$ cat src/rtl/spi_slave_burst.sv
// spi_slave_burst: oversampled SPI slave turning command/data frames into register-bank read and write strobes.
// Latency: cmd_valid, wr_en and rd_req rise 1 clk after the sampling SCLK edge is seen; rd_data is captured 1 clk after rd_req.
// Backpressure: none. The master paces the link, and the register bank must answer every rd_req on the following clk.
//
// Ports: clk/reset_n are the system clock and async active-low reset.
//        SPI_CLK/SPI_CS/SPI_MOSI are asynchronous pins. SPI_MISO/SPI_MISO_OE drive the slave-out pin.
//        rd_req/rd_addr/rd_data form the read handshake. wr_en/wr_addr/wr_data form the write strobe.
//        cmd_valid pulses once per command byte. frame_err is sticky until the next CS falling edge.
// Build option: define SPI_BURST_EN for multi-word bursts with address auto-increment.
//               Without it, one data word per frame is transferred.
module spi_slave_burst #(
    parameter int DATA_W      = 32,
    parameter int ADDR_W      = 4,
    parameter bit CPOL        = 1'b0,
    parameter bit CPHA        = 1'b0,
    parameter int SYNC_STAGES = 2
) (
    input  logic              clk,
    input  logic              reset_n,
    input  logic              SPI_CLK,
    input  logic              SPI_CS,
    input  logic              SPI_MOSI,
    output logic              SPI_MISO,
    output logic              SPI_MISO_OE,
    output logic              rd_req,
    output logic [ADDR_W-1:0] rd_addr,
    input  logic [DATA_W-1:0] rd_data,
    output logic              wr_en,
    output logic [ADDR_W-1:0] wr_addr,
    output logic [DATA_W-1:0] wr_data,
    output logic              cmd_valid,
    output logic              frame_err
);
    localparam int CNT_W = $clog2(DATA_W) + 1;

    typedef enum logic [1:0] {IDLE, CMD, DATA, DONE} state_t;
    state_t state, state_nxt;

    logic [SYNC_STAGES-1:0] clk_sync, cs_sync, mosi_sync;
    logic                   clk_d;
    logic [CNT_W-1:0]       bit_cnt;
    logic [DATA_W-2:0]      rx;
    logic [DATA_W-1:0]      tx;
    logic [ADDR_W-1:0]      addr;
    logic                   is_wr;
    logic                   load_pend;

    // Synchronisers come out of reset at the bus idle levels.
    always_ff @(posedge clk or negedge reset_n) begin
        if (!reset_n) begin
            clk_sync  <= {SYNC_STAGES{CPOL}};
            cs_sync   <= '1;
            mosi_sync <= '0;
            clk_d     <= CPOL;
        end else begin
            clk_sync  <= {clk_sync[SYNC_STAGES-2:0], SPI_CLK};
            cs_sync   <= {cs_sync[SYNC_STAGES-2:0], SPI_CS};
            mosi_sync <= {mosi_sync[SYNC_STAGES-2:0], SPI_MOSI};
            clk_d     <= clk_sync[SYNC_STAGES-1];
        end
    end

    logic sclk_s, cs_s, mosi_s, sclk_rise, sclk_fall, sample_edge, shift_edge;
    logic cmd_last, word_last;
    logic [DATA_W-1:0] rx_nxt;

    assign sclk_s      = clk_sync[SYNC_STAGES-1];
    assign cs_s        = cs_sync[SYNC_STAGES-1];
    assign mosi_s      = mosi_sync[SYNC_STAGES-1];
    assign sclk_rise   = sclk_s & ~clk_d;
    assign sclk_fall   = ~sclk_s & clk_d;
    // Modes 0 and 3 sample on the rising edge. Modes 1 and 2 sample on the falling edge.
    assign sample_edge = (CPOL == CPHA) ? sclk_rise : sclk_fall;
    assign shift_edge  = (CPOL == CPHA) ? sclk_fall : sclk_rise;
    assign cmd_last    = (bit_cnt == CNT_W'(7));
    assign word_last   = (bit_cnt == CNT_W'(DATA_W - 1));
    // The shift register value including the bit being sampled this clk.
    assign rx_nxt      = {rx, mosi_s};

    always_ff @(posedge clk or negedge reset_n) begin
        if (!reset_n) state <= IDLE;
        else          state <= state_nxt;
    end

    always_comb begin
        state_nxt = state;
        case (state)
            IDLE: if (!cs_s) state_nxt = CMD;
            CMD: begin
                if (cs_s)                          state_nxt = IDLE;
                else if (sample_edge && cmd_last)  state_nxt = DATA;
            end
            DATA: begin
                if (cs_s) begin
                    state_nxt = IDLE;
                end else begin
`ifdef SPI_BURST_EN
                    state_nxt = DATA;   // a burst runs until CS rises
`else
                    if (sample_edge && word_last) state_nxt = DONE;
`endif
                end
            end
            DONE:    if (cs_s) state_nxt = IDLE;
            default: state_nxt = IDLE;
        endcase
    end

    always_ff @(posedge clk or negedge reset_n) begin
        if (!reset_n) begin
            bit_cnt     <= '0;
            rx          <= '0;
            tx          <= '0;
            addr        <= '0;
            is_wr       <= 1'b0;
            load_pend   <= 1'b0;
            SPI_MISO    <= 1'b0;
            SPI_MISO_OE <= 1'b0;
            rd_req      <= 1'b0;
            rd_addr     <= '0;
            wr_en       <= 1'b0;
            wr_addr     <= '0;
            wr_data     <= '0;
            cmd_valid   <= 1'b0;
            frame_err   <= 1'b0;
        end else begin
            cmd_valid <= 1'b0;
            wr_en     <= 1'b0;
            rd_req    <= 1'b0;
            // The bank answers rd_req one clk later, so the tx load trails the request by one clk.
            load_pend <= rd_req;
            if (load_pend) tx <= rd_data;

            if (state == IDLE) begin
                bit_cnt   <= '0;
                rx        <= '0;
                tx        <= '0;
                SPI_MISO  <= 1'b0;
                load_pend <= 1'b0;
                if (!cs_s) begin
                    SPI_MISO_OE <= 1'b1;
                    frame_err   <= 1'b0;
                end
            end else if (cs_s) begin
                // CS wins over a coincident sample edge. A partial byte or word is an error and is dropped.
                SPI_MISO    <= 1'b0;
                SPI_MISO_OE <= 1'b0;
                bit_cnt     <= '0;
                if (bit_cnt != '0) frame_err <= 1'b1;
            end else if (state == CMD) begin
                if (sample_edge) begin
                    rx <= rx_nxt[DATA_W-2:0];
                    if (cmd_last) begin
                        bit_cnt   <= '0;
                        cmd_valid <= 1'b1;
                        addr      <= rx_nxt[ADDR_W-1:0];
                        is_wr     <= rx_nxt[7];
                        if (!rx_nxt[7]) begin
                            rd_req  <= 1'b1;
                            rd_addr <= rx_nxt[ADDR_W-1:0];
                        end
                    end else begin
                        bit_cnt <= bit_cnt + 1'b1;
                    end
                end
            end else if (state == DATA) begin
                if (shift_edge) begin
                    SPI_MISO <= tx[DATA_W-1];
                    tx       <= {tx[DATA_W-2:0], 1'b0};
                end
                if (sample_edge) begin
                    rx <= rx_nxt[DATA_W-2:0];
                    if (word_last) begin
                        bit_cnt <= '0;
                        if (is_wr) begin
                            wr_en   <= 1'b1;
                            wr_addr <= addr;
                            wr_data <= rx_nxt;
                        end
`ifdef SPI_BURST_EN
                        else begin
                            // Prefetch the next word so it is ready by the next shift edge.
                            rd_req  <= 1'b1;
                            rd_addr <= addr + 1'b1;
                        end
                        addr <= addr + 1'b1;
`else
                        SPI_MISO <= 1'b0;
`endif
                    end else begin
                        bit_cnt <= bit_cnt + 1'b1;
                    end
                end
            end else begin
                SPI_MISO <= 1'b0;   // DONE: ignore SCLK until CS rises
            end
        end
    end
endmodule
$ cat config.mk
export PLATFORM = asap7
export DESIGN_NAME = spi_slave_burst
export DESIGN_NICKNAME = d
export VERILOG_FILES = /design/src/rtl/spi_slave_burst.sv
export SDC_FILE = /design/constraint.sdc
export NUM_CORES = 1
export LEC_CHECK = 0
export BUFFER_PORTS_ARGS = -buffer_cell BUFx2_ASAP7_75t_R
export CELL_PAD_IN_SITES_DETAIL_PLACEMENT = 1
export CELL_PAD_IN_SITES_GLOBAL_PLACEMENT = 1
export CORE_ASPECT_RATIO = 1.1
export CORE_UTILIZATION = 38
export CORNER = BC
export DETAILED_ROUTE_END_ITERATION = 12
export GPL_ROUTABILITY_DRIVEN = 0
export PLACE_DENSITY = 0.72
export SLEW_MARGIN = 25
export SYNTH_ARGS = -nofsm -noshare
export SYNTH_HDL_FRONTEND = slang
export SYNTH_SLANG_ARGS = --single-unit
export TNS_END_PERCENT = 100
$ cat constraint.sdc
# times in ps, capacitances in fF
create_clock -name clk -period 607 [get_ports clk]
set_clock_uncertainty 10 [all_clocks]
set_input_delay 182.1 -clock clk [delete_from_list [all_inputs] [get_ports clk]]
set_output_delay 182.1 -clock clk [all_outputs]
set_load 0.5 [all_outputs]
# Yosys cells after proc, flatten, opt, wreduce, memory -nomap -nowiden
# Cells that the tools add are included.
[totals]
out_inout_bits = 46
in_bits = 37
word_cells = 117
register_bits = 130
[op_classes]
add_sub_neg = 1
mux = 59
eq_ne = 13
n_reduce_logical = 16
bitwise = 8
[op_table]
columns = ["operator", "count"]
rows = [
  ["32-bit 2-to-1 mux", 6],
  ["31-bit 2-to-1 mux", 5],
  ["6-bit 2-to-1 mux", 8],
  ["1-bit 2-to-1 mux", 33],
  ["2-bit 2-to-1 mux", 6],
  ["3-bit != test (second input constant)", 3],
  ["4-bit != test (second input constant)", 2],
  ["2-bit case mux with 4 select lines", 1],
  ["7-bit AND reduction", 1],
  ["6-bit by 1-bit adder with 6-bit output (second input constant)", 1],
  ["6-bit by 3-bit equality test with 1-bit output (second input constant)", 1],
  ["6-bit by 5-bit equality test with 1-bit output (second input constant)", 1],
  ["1-bit NOT", 6],
  ["3-bit AND reduction", 2],
  ["6-bit AND reduction", 1],
  ["6-bit nonzero test", 1],
  ["5-bit AND reduction", 1],
  ["2-bit equality test (second input constant)", 2],
  ["2-bit != test (second input constant)", 2],
  ["2-bit AND reduction", 2],
  ["4-bit AND reduction", 1],
  ["2-bit nonzero test", 2],
  ["4-bit nonzero test", 1],
  ["3-bit nonzero test", 1],
  ["other kinds (5)", 7],
]

# Longest topological paths before layout
# Gate-level depths: netlist of run 1.
[depth]
word_depth = 9
mapped_depth = 7

# Least setup slack after synthesis of run 1
# Ideal clock, no wire load.
[synth_timing]
kind = "input -> register"
startpoint = "input rd_data[11]"
endpoint = "register tx[11]"
t_arrival_ps = 222.9
path_buffers = 0
t_required_ps = 581.4
slack_ps = 358.5
stages = 3
path_cell_list = "NAND2x1 -> OA211x2 -> AOI211x1"
[synth_via]
elab_chain_cells = 6
[synth_rtl]
columns = ["element", "line", "rtl"]
rows = [
  ["start, declared", "27", "input logic [DATA_W-1:0] rd_data,"],
  ["32-bit 2-to-1 mux *", "132", "if (load_pend) tx <= rd_data;"],
  ["32-bit 2-to-1 mux", "167", "if (shift_edge) begin"],
  ["32-bit 2-to-1 mux", "166", "end else if (state == DATA) begin"],
  ["32-bit 2-to-1 mux", "150", "end else if (state == CMD) begin"],
  ["32-bit 2-to-1 mux *", "144", "end else if (cs_s) begin"],
  ["32-bit 2-to-1 mux *", "134", "if (state == IDLE) begin"],
  ["end signal, assigned", "132", ""],
  ["end signal, assigned", "169", "tx <= {tx[DATA_W-2:0], 1'b0};"],
  ["end, declared", "43", "logic [DATA_W-1:0] tx;"],
]
# Every way passes the cells marked *; elsewhere a longest branch is shown, timed or not.
# A chain may end at the register's enable or synchronous reset.

# Worst setup path after layout of run 1
[layout_timing]
startpoint = "register cs_sync[1]"
endpoint = "register wr_data[23]"
[layout_via]
elab_chain_cells = 2
[layout_rtl]
columns = ["element", "line", "rtl"]
rows = [
  ["start, declared", "39", "logic [SYNC_STAGES-1:0] clk_sync, cs_sync, mosi_sync;"],
  ["start signal, assigned", "57", "cs_sync <= {cs_sync[SYNC_STAGES-2:0], SPI_CS};"],
  ["1-bit NOT (no line)", "--", ""],
  ["7-bit AND reduction (no line)", "--", ""],
  ["end signal, assigned", "178", "wr_data <= rx_nxt;"],
  ["end, declared", "30", "output logic [DATA_W-1:0] wr_data,"],
]
# Every way passes these cells.

==> flow_summary.toml, run 1 <==
[status]
status = "complete, no violations"

[yosys]
ys.warnings.count = 1
async_flop_share_pct = 100.0
ys_types = 39
ys.flop_type = "DFFASRHQNx1"
netlist_area_um2 = 90.69
ys_seq_area_share_pct = 54.34
syn_inst = 588
syn_avg_cell_area_um2 = 0.1542
synth_seq_cells = 130

[global_route]
overflow = 0
grt_pass1_vias = 5999
grt_pass1_wl_mm = 2.995
grtUsageTotal_pct = 7.559
grt_max_degree = 89

[timing]
tightest_slew_ps = 254.2
period_needed_ps = 344.6
slew_viol_final = 0
max_freq_ghz = 2.902
rsz0062_at_grt = "no"
fin_setup_tns_ps = 0
finalCritPeriodShare_pct = 56.76
hold_viol_final = 0
slew_headroom_pct = 20.56
setup_viol = 0

[floorplanning]
die_y_um = 18.20
initial_core_util_pct = 38.76
top_level_ports = 83
die_w_um = 16.73
core_um2 = 234.0
die_area_um2 = 304.5
rows = 59

[routing]
num_vias = 6030
wl_m2_um = 725
drc = 0
drt_iter0_markers = 218
wl_mm = 1.856
firstDrtPassIters = 3
postRouteAntennaNets = 0
avgRoutedWirePerCell_um = 2.046
topRoutingLayerUsed = "M5"
wl_m4_um = 124
via_per_inst = 6.648
m3_length_um = 964

[cts]
cts.path.max_buffers = 2
cts_resized = 0
root_buffer = "BUFx4"
insertion_delay_ps = 61
numCtsBuffers = 17
clock_sinks = 130
tritoncts = "built"
clk_pin_slew_worst_paths_ps = 11
cts_hold_buf = 0
post-cts-setup-buffers = 0
htree_levels = 4

[worst_setup_path]
path_cells = "NAND2x1 > OR3x1 > NOR2x2 > OA21x2"
cp-end-kind = "flop"
crit_fanout = 37
critPathSlowestCell = "OR3x1"
setup.worst_path.start_class = "flop"
arrival_ps = 389
cp_data_required_time_ps = 651
max_stage_delay_ps = 91
worstSetupPathType = "reg -> reg"

[finish]
antenna_cells = 0
nets = 816
final_layout_size_suffix_gt1_share_pct = 32.19
syn_to_final_growth_pct = 18.87
fin_area_um2 = 107.8

[hold_path]
min_path_type = "reg -> reg"

[pwr]
ir_drop_mv = 1.963
power.leakage_nw = 50.38
powerDensity_mw_per_mm2 = 5558

[placed_design]
post_dp_cell_area_um2 = 101.9
dp_hpwl_mm = 1.239
io_buffers = 82

[run]
maxCapViolCount = 0
-- Yosys cell counts, types with 3 or more instances --
cell type	number	area (um2)
AND2x2	3	0.2624
AND3x1	13	1.137
AND4x1	8	0.8165
AOI211x1	10	1.750
AOI21x1	14	1.633
BUFx12f	4	1.050
BUFx2	33	2.406
BUFx3	5	0.4374
DFFASRHQNx1	130	49.28
INVx1	89	3.893
NAND2x1	70	6.124
NOR2x1	23	2.012
OA211x2	63	7.348
OA21x2	59	6.022
OAI21x1	3	0.3499
OR3x1	32	2.799
OR4x1	5	0.5103
-- critical path, delay by kind of cell (launching register included) --
| family | cells | cell delay, ps |
|---|---|---|
| DFF | 1 | 70 |
| and+or+nand+nor | 3 | 207 |
| AOI/OAI and AO/OA | 1 | 38 |
-- final cells by class --
cell class                 instances  area [um2]
fill                            1464       126.2
sequential                       130       49.28
multi-input combinational        322       33.15
timing repair buffer              88       7.042
tie                              130       5.686
clock buffer                      27       5.088
inverter                          90       3.951
tap                              118       3.441
clock inverter                     2      0.1604
-- per-stage QoR --
step	hold slack, ps	power [mW]	instances	worst slack, ps	utilization, %
after floorplan	20.83	0.2307	717	358.5	-
after global placement	21.02	0.2457	876	273.1	43.56
after detailed placement	21.74	0.2465	876	263.1	43.56
after CTS	19.78	0.6015	905	259.1	45.80
after global routing	19.85	0.6173	907	247.2	46.07
final	18.93	0.5992	907	262.4	46.07
-- power breakdown --
| group | leakage (nW) | internal (mW) | switching, mW |
|---|---|---|---|
| registers | 13.2 | 0.193 | 0.00590 |
| clock network | 4.85 | 0.231 | 0.124 |
| logic | 32.3 | 0.0169 | 0.0289 |
| total | 50.4 | 0.441 | 0.158 |
-- registers in the layout, summed over array words and instances (netlist names), 4 cells and up --
register  flops
wr_addr       4
rx           31
rd_addr       4
bit_cnt       6
addr          4
wr_data      32
tx           32
-- cells in the final DEF, fill, tap and decap left out, types with 13 or more instances in the layout --
cell	count
INVx1	89
BUFx10	16
OA21x2	59
OR3x1	32
OA211x2	63
TIEHIx1	130
AND3x1	13
NAND2x1	70
BUFx2	83
NOR2x1	23
DFFASRHQNx1	130
AOI21x1	14
-- metal layers --
layer	vias to the layer above	global-route usage, %
M1	2207	-
M5	0	1.952
M4	55	2.065
M7	-	0
M2	3475	17.08
M6	0	0
M3	293	15.83
-- cell families after synthesis --
family                     Yosys count  synth area share [%]
and+or+nand+nor                    167                 16.90
AOI/OAI and AO/OA                  153                 19.32
buffers and inverters              135                 9.068
DFF                                130                 54.34
xor gates and xnor gates             1                0.1768
adders and majority gates            1                0.1447
other                                1               0.04823
-- final timing paths --
| check | start | endpoint | depth (start not counted) | slack, ps |
|---|---|---|---|---|
| setup / recovery | cs_sync[1] | wr_data[23] | 4 | 262 |
| hold / removal | clk_sync[0] | clk_sync[1] | 1 | 19 |
| setup reg to reg | cs_sync[1] | wr_data[23] | 4 | 262 |
| hold reg to reg | clk_sync[0] | clk_sync[1] | 1 | 19 |
| max in group asynchronous | reset_n | rx[21] | 3 | 379 |
| min in group asynchronous | reset_n | tx[15] | 1 | 112 |
(Power assumes the default switching activity.)
==> inputs of run 2 (changes only) <==
--- a/config.mk
+++ b/config.mk
@@ -5,6 +5,7 @@
 export SDC_FILE = /design/constraint.sdc
 export NUM_CORES = 1
 export LEC_CHECK = 0
+export ABC_AREA = 1
 export BUFFER_PORTS_ARGS = -buffer_cell BUFx2_ASAP7_75t_R
 export CELL_PAD_IN_SITES_DETAIL_PLACEMENT = 1
 export CELL_PAD_IN_SITES_GLOBAL_PLACEMENT = 1
@@ -13,7 +14,7 @@
 export CORNER = BC
 export DETAILED_ROUTE_END_ITERATION = 12
 export GPL_ROUTABILITY_DRIVEN = 0
-export PLACE_DENSITY = 0.72
+export PLACE_DENSITY = 0.71
 export SLEW_MARGIN = 25
 export SYNTH_ARGS = -nofsm -noshare
 export SYNTH_HDL_FRONTEND = slang
==> constraint.sdc (replaced) <==
# times in ps, capacitances in fF
create_clock -name clk -period 320 [get_ports clk]
set_clock_uncertainty 10 [all_clocks]
set_input_delay 96 -clock clk [delete_from_list [all_inputs] [get_ports clk]]
set_output_delay 96 -clock clk [all_outputs]
set_load 0.5 [all_outputs]
==> flow_summary.toml, run 2 <==
[global_route]
grtUsageTotal_pct = 6.834
grt_pass1_vias = 5792
grt_max_degree = 44
grt_pass1_wl_mm = 2.884
overflow = 0

[placed_design]
dp_hpwl_mm = 1.236
io_buffers = 82

[floorplanning]
die_area_um2 = 323.5
die_w_um = 17.24
rows = 61
top_level_ports = 83
die_y_um = 18.76
core_um2 = 249.9
initial_core_util_pct = 38.84

[status]
status = "complete, no violations"

[yosys]
syn_avg_cell_area_um2 = 0.1541
ys.warnings.count = 1
ys_seq_area_share_pct = 50.77
synth.top_cells.by_count = "130 x DFFASRHQNx1, 118 x NAND2x1, 78 x OAI21x1"
ys_types = 28
ys.flop_type = "DFFASRHQNx1"
ys_top_cells_by_area = "DFFASRHQNx1 51%, NAND2x1 11%, OAI21x1 9.4%"
async_flop_share_pct = 100.0
yosysTopAreaCell = "DFFASRHQNx1"
netlist_area_um2 = 97.07
syn_inst = 630
synth_most_common_cell = "DFFASRHQNx1"
synth_seq_cells = 130
synthDominantCellAreaShare_pct = 50.77

[worst_setup_path]
crit_family = "simple AND/OR/NAND/NOR gates"
max_stage_delay_ps = 55
cp-end-kind = "flop"
reg2reg_from = "bit_cnt[1]"
startpoint = "bit_cnt[1]"
cp.depth = 8
reg2reg_depth = 8
worstSetupPathType = "reg -> reg"
cp_data_required_time_ps = 357
reg2reg_slack_ps = 76
cp.buffers_inverters = 1
critPathSlowestCell = "DFFASRHQNx1"
timing.rr.end = "wr_data[11]"
path_cells = "NOR2x2 > NAND2x1 > NOR2x1 > NAND2x1 > OR2x4 > BUFx3 > NAND2x2 > OAI21x1"
crit_fanout = 19
crit_top_cell = "NAND2x1"
setup.worst_path.start_class = "flop"
arrival_ps = 281
cp-endpoint = "wr_data[11]"

[routing]
avgRoutedWirePerCell_um = 1.787
drc = 0
drt_iter0_markers = 146
postRouteAntennaNets = 0
via_per_inst = 6.185
firstDrtPassIters = 3
wl_mm = 1.732
num_vias = 5993

[finish]
antenna_cells = 0
top_regs = "tx x32, wr_data x32, rx x31"
final_cell_mix = "130 x DFFASRHQNx1, 130 x TIEHIx1, 118 x NAND2x1, 82 x BUFx2, 78 x OAI21x1"
postLayoutCoreUtil_pct = 45.91
final_layout_size_suffix_gt1_share_pct = 25.15
nets = 871
syn_to_final_growth_pct = 18.20

[cts]
numCtsBuffers = 17
htree_levels = 4
clk_pin_slew_worst_paths_ps = 14
clock_sinks = 130
root_buffer = "BUFx4"
tritoncts = "built"
cts_hold_buf = 0
cts_resized = 0
post-cts-setup-buffers = 0
cts.path.max_buffers = 2
insertion_delay_ps = 62

[timing]
fin_setup_tns_ps = 0
hold_viol_final = 0
slew_headroom_pct = 63.74
slew_viol_final = 0
setup_viol = 0
finalCritPeriodShare_pct = 76.29
max_freq_ghz = 4.096
rsz0062_at_grt = "no"
tightest_slew_ps = 116.0
period_needed_ps = 244.1

[pwr]
intPower_mw = 0.9375
power_mw = 1.519
comb_power_share_pct = 26.1
power.leakage_nw = 56.95
powerDensity_mw_per_mm2 = 13240
p_seq_share_pct = 32.6
clock_power_share_pct = 41.3
swShare_pct = 38.29
switching_power_mw = 0.5818
ir_drop_mv = 4.297

[run]
maxCapViolCount = 0

[hold_path]
min_path_type = "in -> reg"
==> run 2: changes by cell type after synthesis, sizes merged, moves of 3 or more <==
cell / before / now
AND3: 14 / 40
AND4: 9 / 0
AO21: 2 / 13
AOI21: 14 / 9
AOI211: 10 / 0
BUF: 45 / 42
INV: 90 / 73
NAND2: 71 / 149
NOR2: 24 / 20
OA21: 59 / 33
OA211: 63 / 0
OAI21: 3 / 78
OR3: 33 / 0
OR4: 6 / 32
==> run 2: cell type report <==
cell class | instances | area (um2)
sequential | 130 | 49.28
tie | 130 | 5.686
timing repair buffer | 98 | 7.800
clock inverter | 13 | 1.618
clock buffer | 19 | 3.674
tap | 122 | 3.558
fill | 1610 | 135.2
inverter | 73 | 3.383
multi-input combinational | 384 | 39.75
==> run 2: worst register-to-register path: cells and delay by family, from the launching register on <==
family | cells | stage delay, ps
simple gates | 6 | 107
buf+inv | 1 | 50
flops | 1 | 55
compound gates | 1 | 7
==> run 2: power by group through the flow <==
stage	Clock, mW	Sequential [mW]	Combinational [mW]
after global placement	0	0.504	0.395
after CTS	0.637	0.496	0.398
after floorplan	0	0.482	0.381
after detailed placement	0	0.504	0.397
final	0.628	0.495	0.396
after global routing	0.658	0.499	0.418
==> run 2: worst min path at each step <==
stage	startpoint	to	slack, ps	cells after the start
after floorplan	clk_sync[0]	clk_sync[1]	21	1
after global placement	mosi_sync[0]	mosi_sync[1]	21	1
after detailed placement	clk_sync[0]	clk_sync[1]	21	1
after CTS	SPI_CS	cs_sync[0]	20	1
after global routing	SPI_CS	cs_sync[0]	18	1
final	SPI_CS	cs_sync[0]	21	1
==> run 2: cells by family after synthesis <==
family | after synthesis | synth area share (%)
buffers and inverters | 115 | 8.276
DFF | 130 | 50.77
AOI/OAI and AO/OA | 134 | 15.24
and+or+nand+nor | 250 | 25.67
other | 1 | 0.04506
==> run 2: stage by stage <==
step / std cells / cell area [um2] / setup slack, ps / hold slack [ps]
after CTS: 969 / 114.7 / 78.81 / 20.31
after detailed placement: 937 / 109.5 / 81.62 / 21.46
after global routing: 969 / 114.7 / 67.18 / 17.94
after global placement: 937 / 109.5 / 82.75 / 21.14
after floorplan: 759 / 102.7 / 124.2 / 20.83
final: 969 / 114.7 / 75.86 / 21.14
==> run 2: layer usage <==
metal,wire length [um],GRT usage (%)
M2,718,15.68
M3,878,14.00
M4,79,1.679
M5,56,2.052
M6,0,0
M7,0,0
==> inputs of run 3 (changes only) <==
--- a/config.mk
+++ b/config.mk
@@ -14,7 +14,7 @@
 export CORNER = BC
 export DETAILED_ROUTE_END_ITERATION = 12
 export GPL_ROUTABILITY_DRIVEN = 0
-export PLACE_DENSITY = 0.71
+export PLACE_DENSITY = 0.74
 export SLEW_MARGIN = 25
 export SYNTH_ARGS = -nofsm -noshare
 export SYNTH_HDL_FRONTEND = slang
==> constraint.sdc (replaced) <==
# times in ps, capacitances in fF
create_clock -name clk -period 200 [get_ports clk]
set_clock_uncertainty 10 [all_clocks]
set_input_delay 60 -clock clk [delete_from_list [all_inputs] [get_ports clk]]
set_output_delay 60 -clock clk [all_outputs]
set_load 0.5 [all_outputs]
==> flow_summary.toml, run 3 (same netlist as run 2, synthesis figures left out) <==
[worst_setup_path]
critPathSlowestCell = "DFFASRHQNx1"
cp.depth = 2
path_cells = "INVx1 > BUFx3"
crit_family = "flip-flops"
crit_fanout = 2
max_stage_delay_ps = 43
arrival_ps = 132
cp-end-kind = "primary output"
worstSetupPathType = "reg -> out"
cp_data_required_time_ps = 130
reg2reg_from = "clk_sync[1]"
startpoint = "SPI_MISO"
setup.worst_path.start_class = "flop"
cp.buffers_inverters = 2
reg2reg_depth = 8

[timing]
max_freq_ghz = 4.941
tightest_slew_ps = 74.77
finalCritPeriodShare_pct = 101.2
hold_viol_final = 0
rsz0062_at_grt = "yes"
period_needed_ps = 202.4
slew_headroom_pct = 76.64
worst_slack_ps = -2.377
slew_viol_final = 0
fin_setup_tns_ps = -13.80
setup_viol = 15

[finish]
nets = 976
regArea_um2 = 49.28
fillers = 1629
top_regs = "tx x32, wr_data x32, rx x31"
syn_to_final_growth_pct = 31.24
final_common_cell = "BUFx3"
multiInputGateArea_um2 = 40.40
final_layout_size_suffix_gt1_share_pct = 38.13
final_cell_mix = "134 x BUFx3, 130 x DFFASRHQNx1, 130 x TIEHIx1, 111 x NAND2x1, 78 x OAI21x1"
antenna_cells = 0
fin_area_um2 = 127.4

[run]
maxCapViolCount = 0

[routing]
drt_iter0_markers = 105
avgRoutedWirePerCell_um = 1.816
drc = 0
via_per_inst = 6.076
num_vias = 6526
firstDrtPassIters = 4
wl_mm = 1.950
postRouteAntennaNets = 0

[placed_design]
io_buffers = 82
dp_hpwl_mm = 1.304
post_dp_cell_area_um2 = 112.5

[cts]
clk_pin_slew_worst_paths_ps = 14
cts.path.max_buffers = 2
tritoncts = "built"
numCtsBuffers = 17
root_buffer = "BUFx4"
htree_levels = 4
insertion_delay_ps = 63
clock_sinks = 130

[hold_path]
holdPathStages = 3
hold_start = "SPI_CS"
min_path_type = "in -> reg"

[pwr]
ir_drop_mv = 7.790
powerDensity_mw_per_mm2 = 20150
power.leakage_nw = 75.72
power_mw = 2.567

[status]
status = "complete, but fails checks"
violations = "negative setup slack"

[floorplanning]
die_y_um = 18.76
core_um2 = 249.9
die_area_um2 = 323.5
top_level_ports = 83
die_w_um = 17.24
initial_core_util_pct = 38.84
rows = 61

[global_route]
grt_pass1_wl_mm = 3.060
grt_pass1_vias = 6257
overflow = 0
grt_max_degree = 45
grtUsageTotal_pct = 7.321
[run 3: cell types whose count changed in the layout (fill, tap and decap cells not counted), sizes merged]
| cell | previous run | this run |
|---|---|---|
| INV | 84 | 83 |
| OR2 | 2 | 3 |
| BUF | 117 | 222 |
[run 3: repair_timing]
action,4_1_cts,5_1_grt
hold buffers,7,1
cloned,0,6
pin swaps,0,30
setup buffers,39,23
setup endpoints to repair,67,125
endpoints found under the hold margin,17,4
gates resized for setup,44,58
[run 3: per-layer routing]
layer	global-route usage [%]	vias up	wire length, um
M1	-	2518	-
M2	16.71	3704	775
M3	15.00	241	1013
M4	2.051	63	98
M5	2.065	0	63
M6	0	0	0
M7	0	-	0
[run 3: worst register-to-register path: cells and delay by family, from the launching register on]
| kind | cells | stage delay, ps |
|---|---|---|
| and+or+nand+nor | 4 | 59 |
| AOI/OAI and AO/OA | 1 | 10 |
| DFF | 1 | 46 |
| buffers and inverters | 3 | 59 |
[run 3: worst paths after layout]
check	slack [ps]	endpoint
worst max-delay path	-2	SPI_MISO
worst min-delay path	9	cs_sync[0]
worst max register to register	-1	wr_data[27]
worst min register to register	19	clk_sync[1]
max in group asynchronous	102	addr[3]
min in group asynchronous	14	frame_err
[run 3: final cells by class]
type	instances	share of cell area [%]
flip-flops and latches	130	38.68
multi-input cells	385	31.71
repair buffers	202	14.90
tie cells	130	4.463
clock buffers	20	3.147
inverters	73	3.079
well taps	122	2.792
clock inverters	12	1.225
[run 3: where the power goes]
group	switching, mW	leakage, nW	internal, mW
Sequential	0.0683	13.2	0.707
Clock	0.455	4.71	0.602
Combinational	0.430	57.9	0.304
[run 3: stage by stage]
step	setup slack, ps	std cells	util (%)	hold slack, ps
after floorplan	4.243	759	-	20.83
after global routing	-8.254	1074	50.98	5.054
after CTS	-3.952	1044	49.20	1.985
after detailed placement	0.02075	966	45.02	22.01
final	-2.377	1074	50.98	9.197
after global placement	1.059	966	45.02	20.97
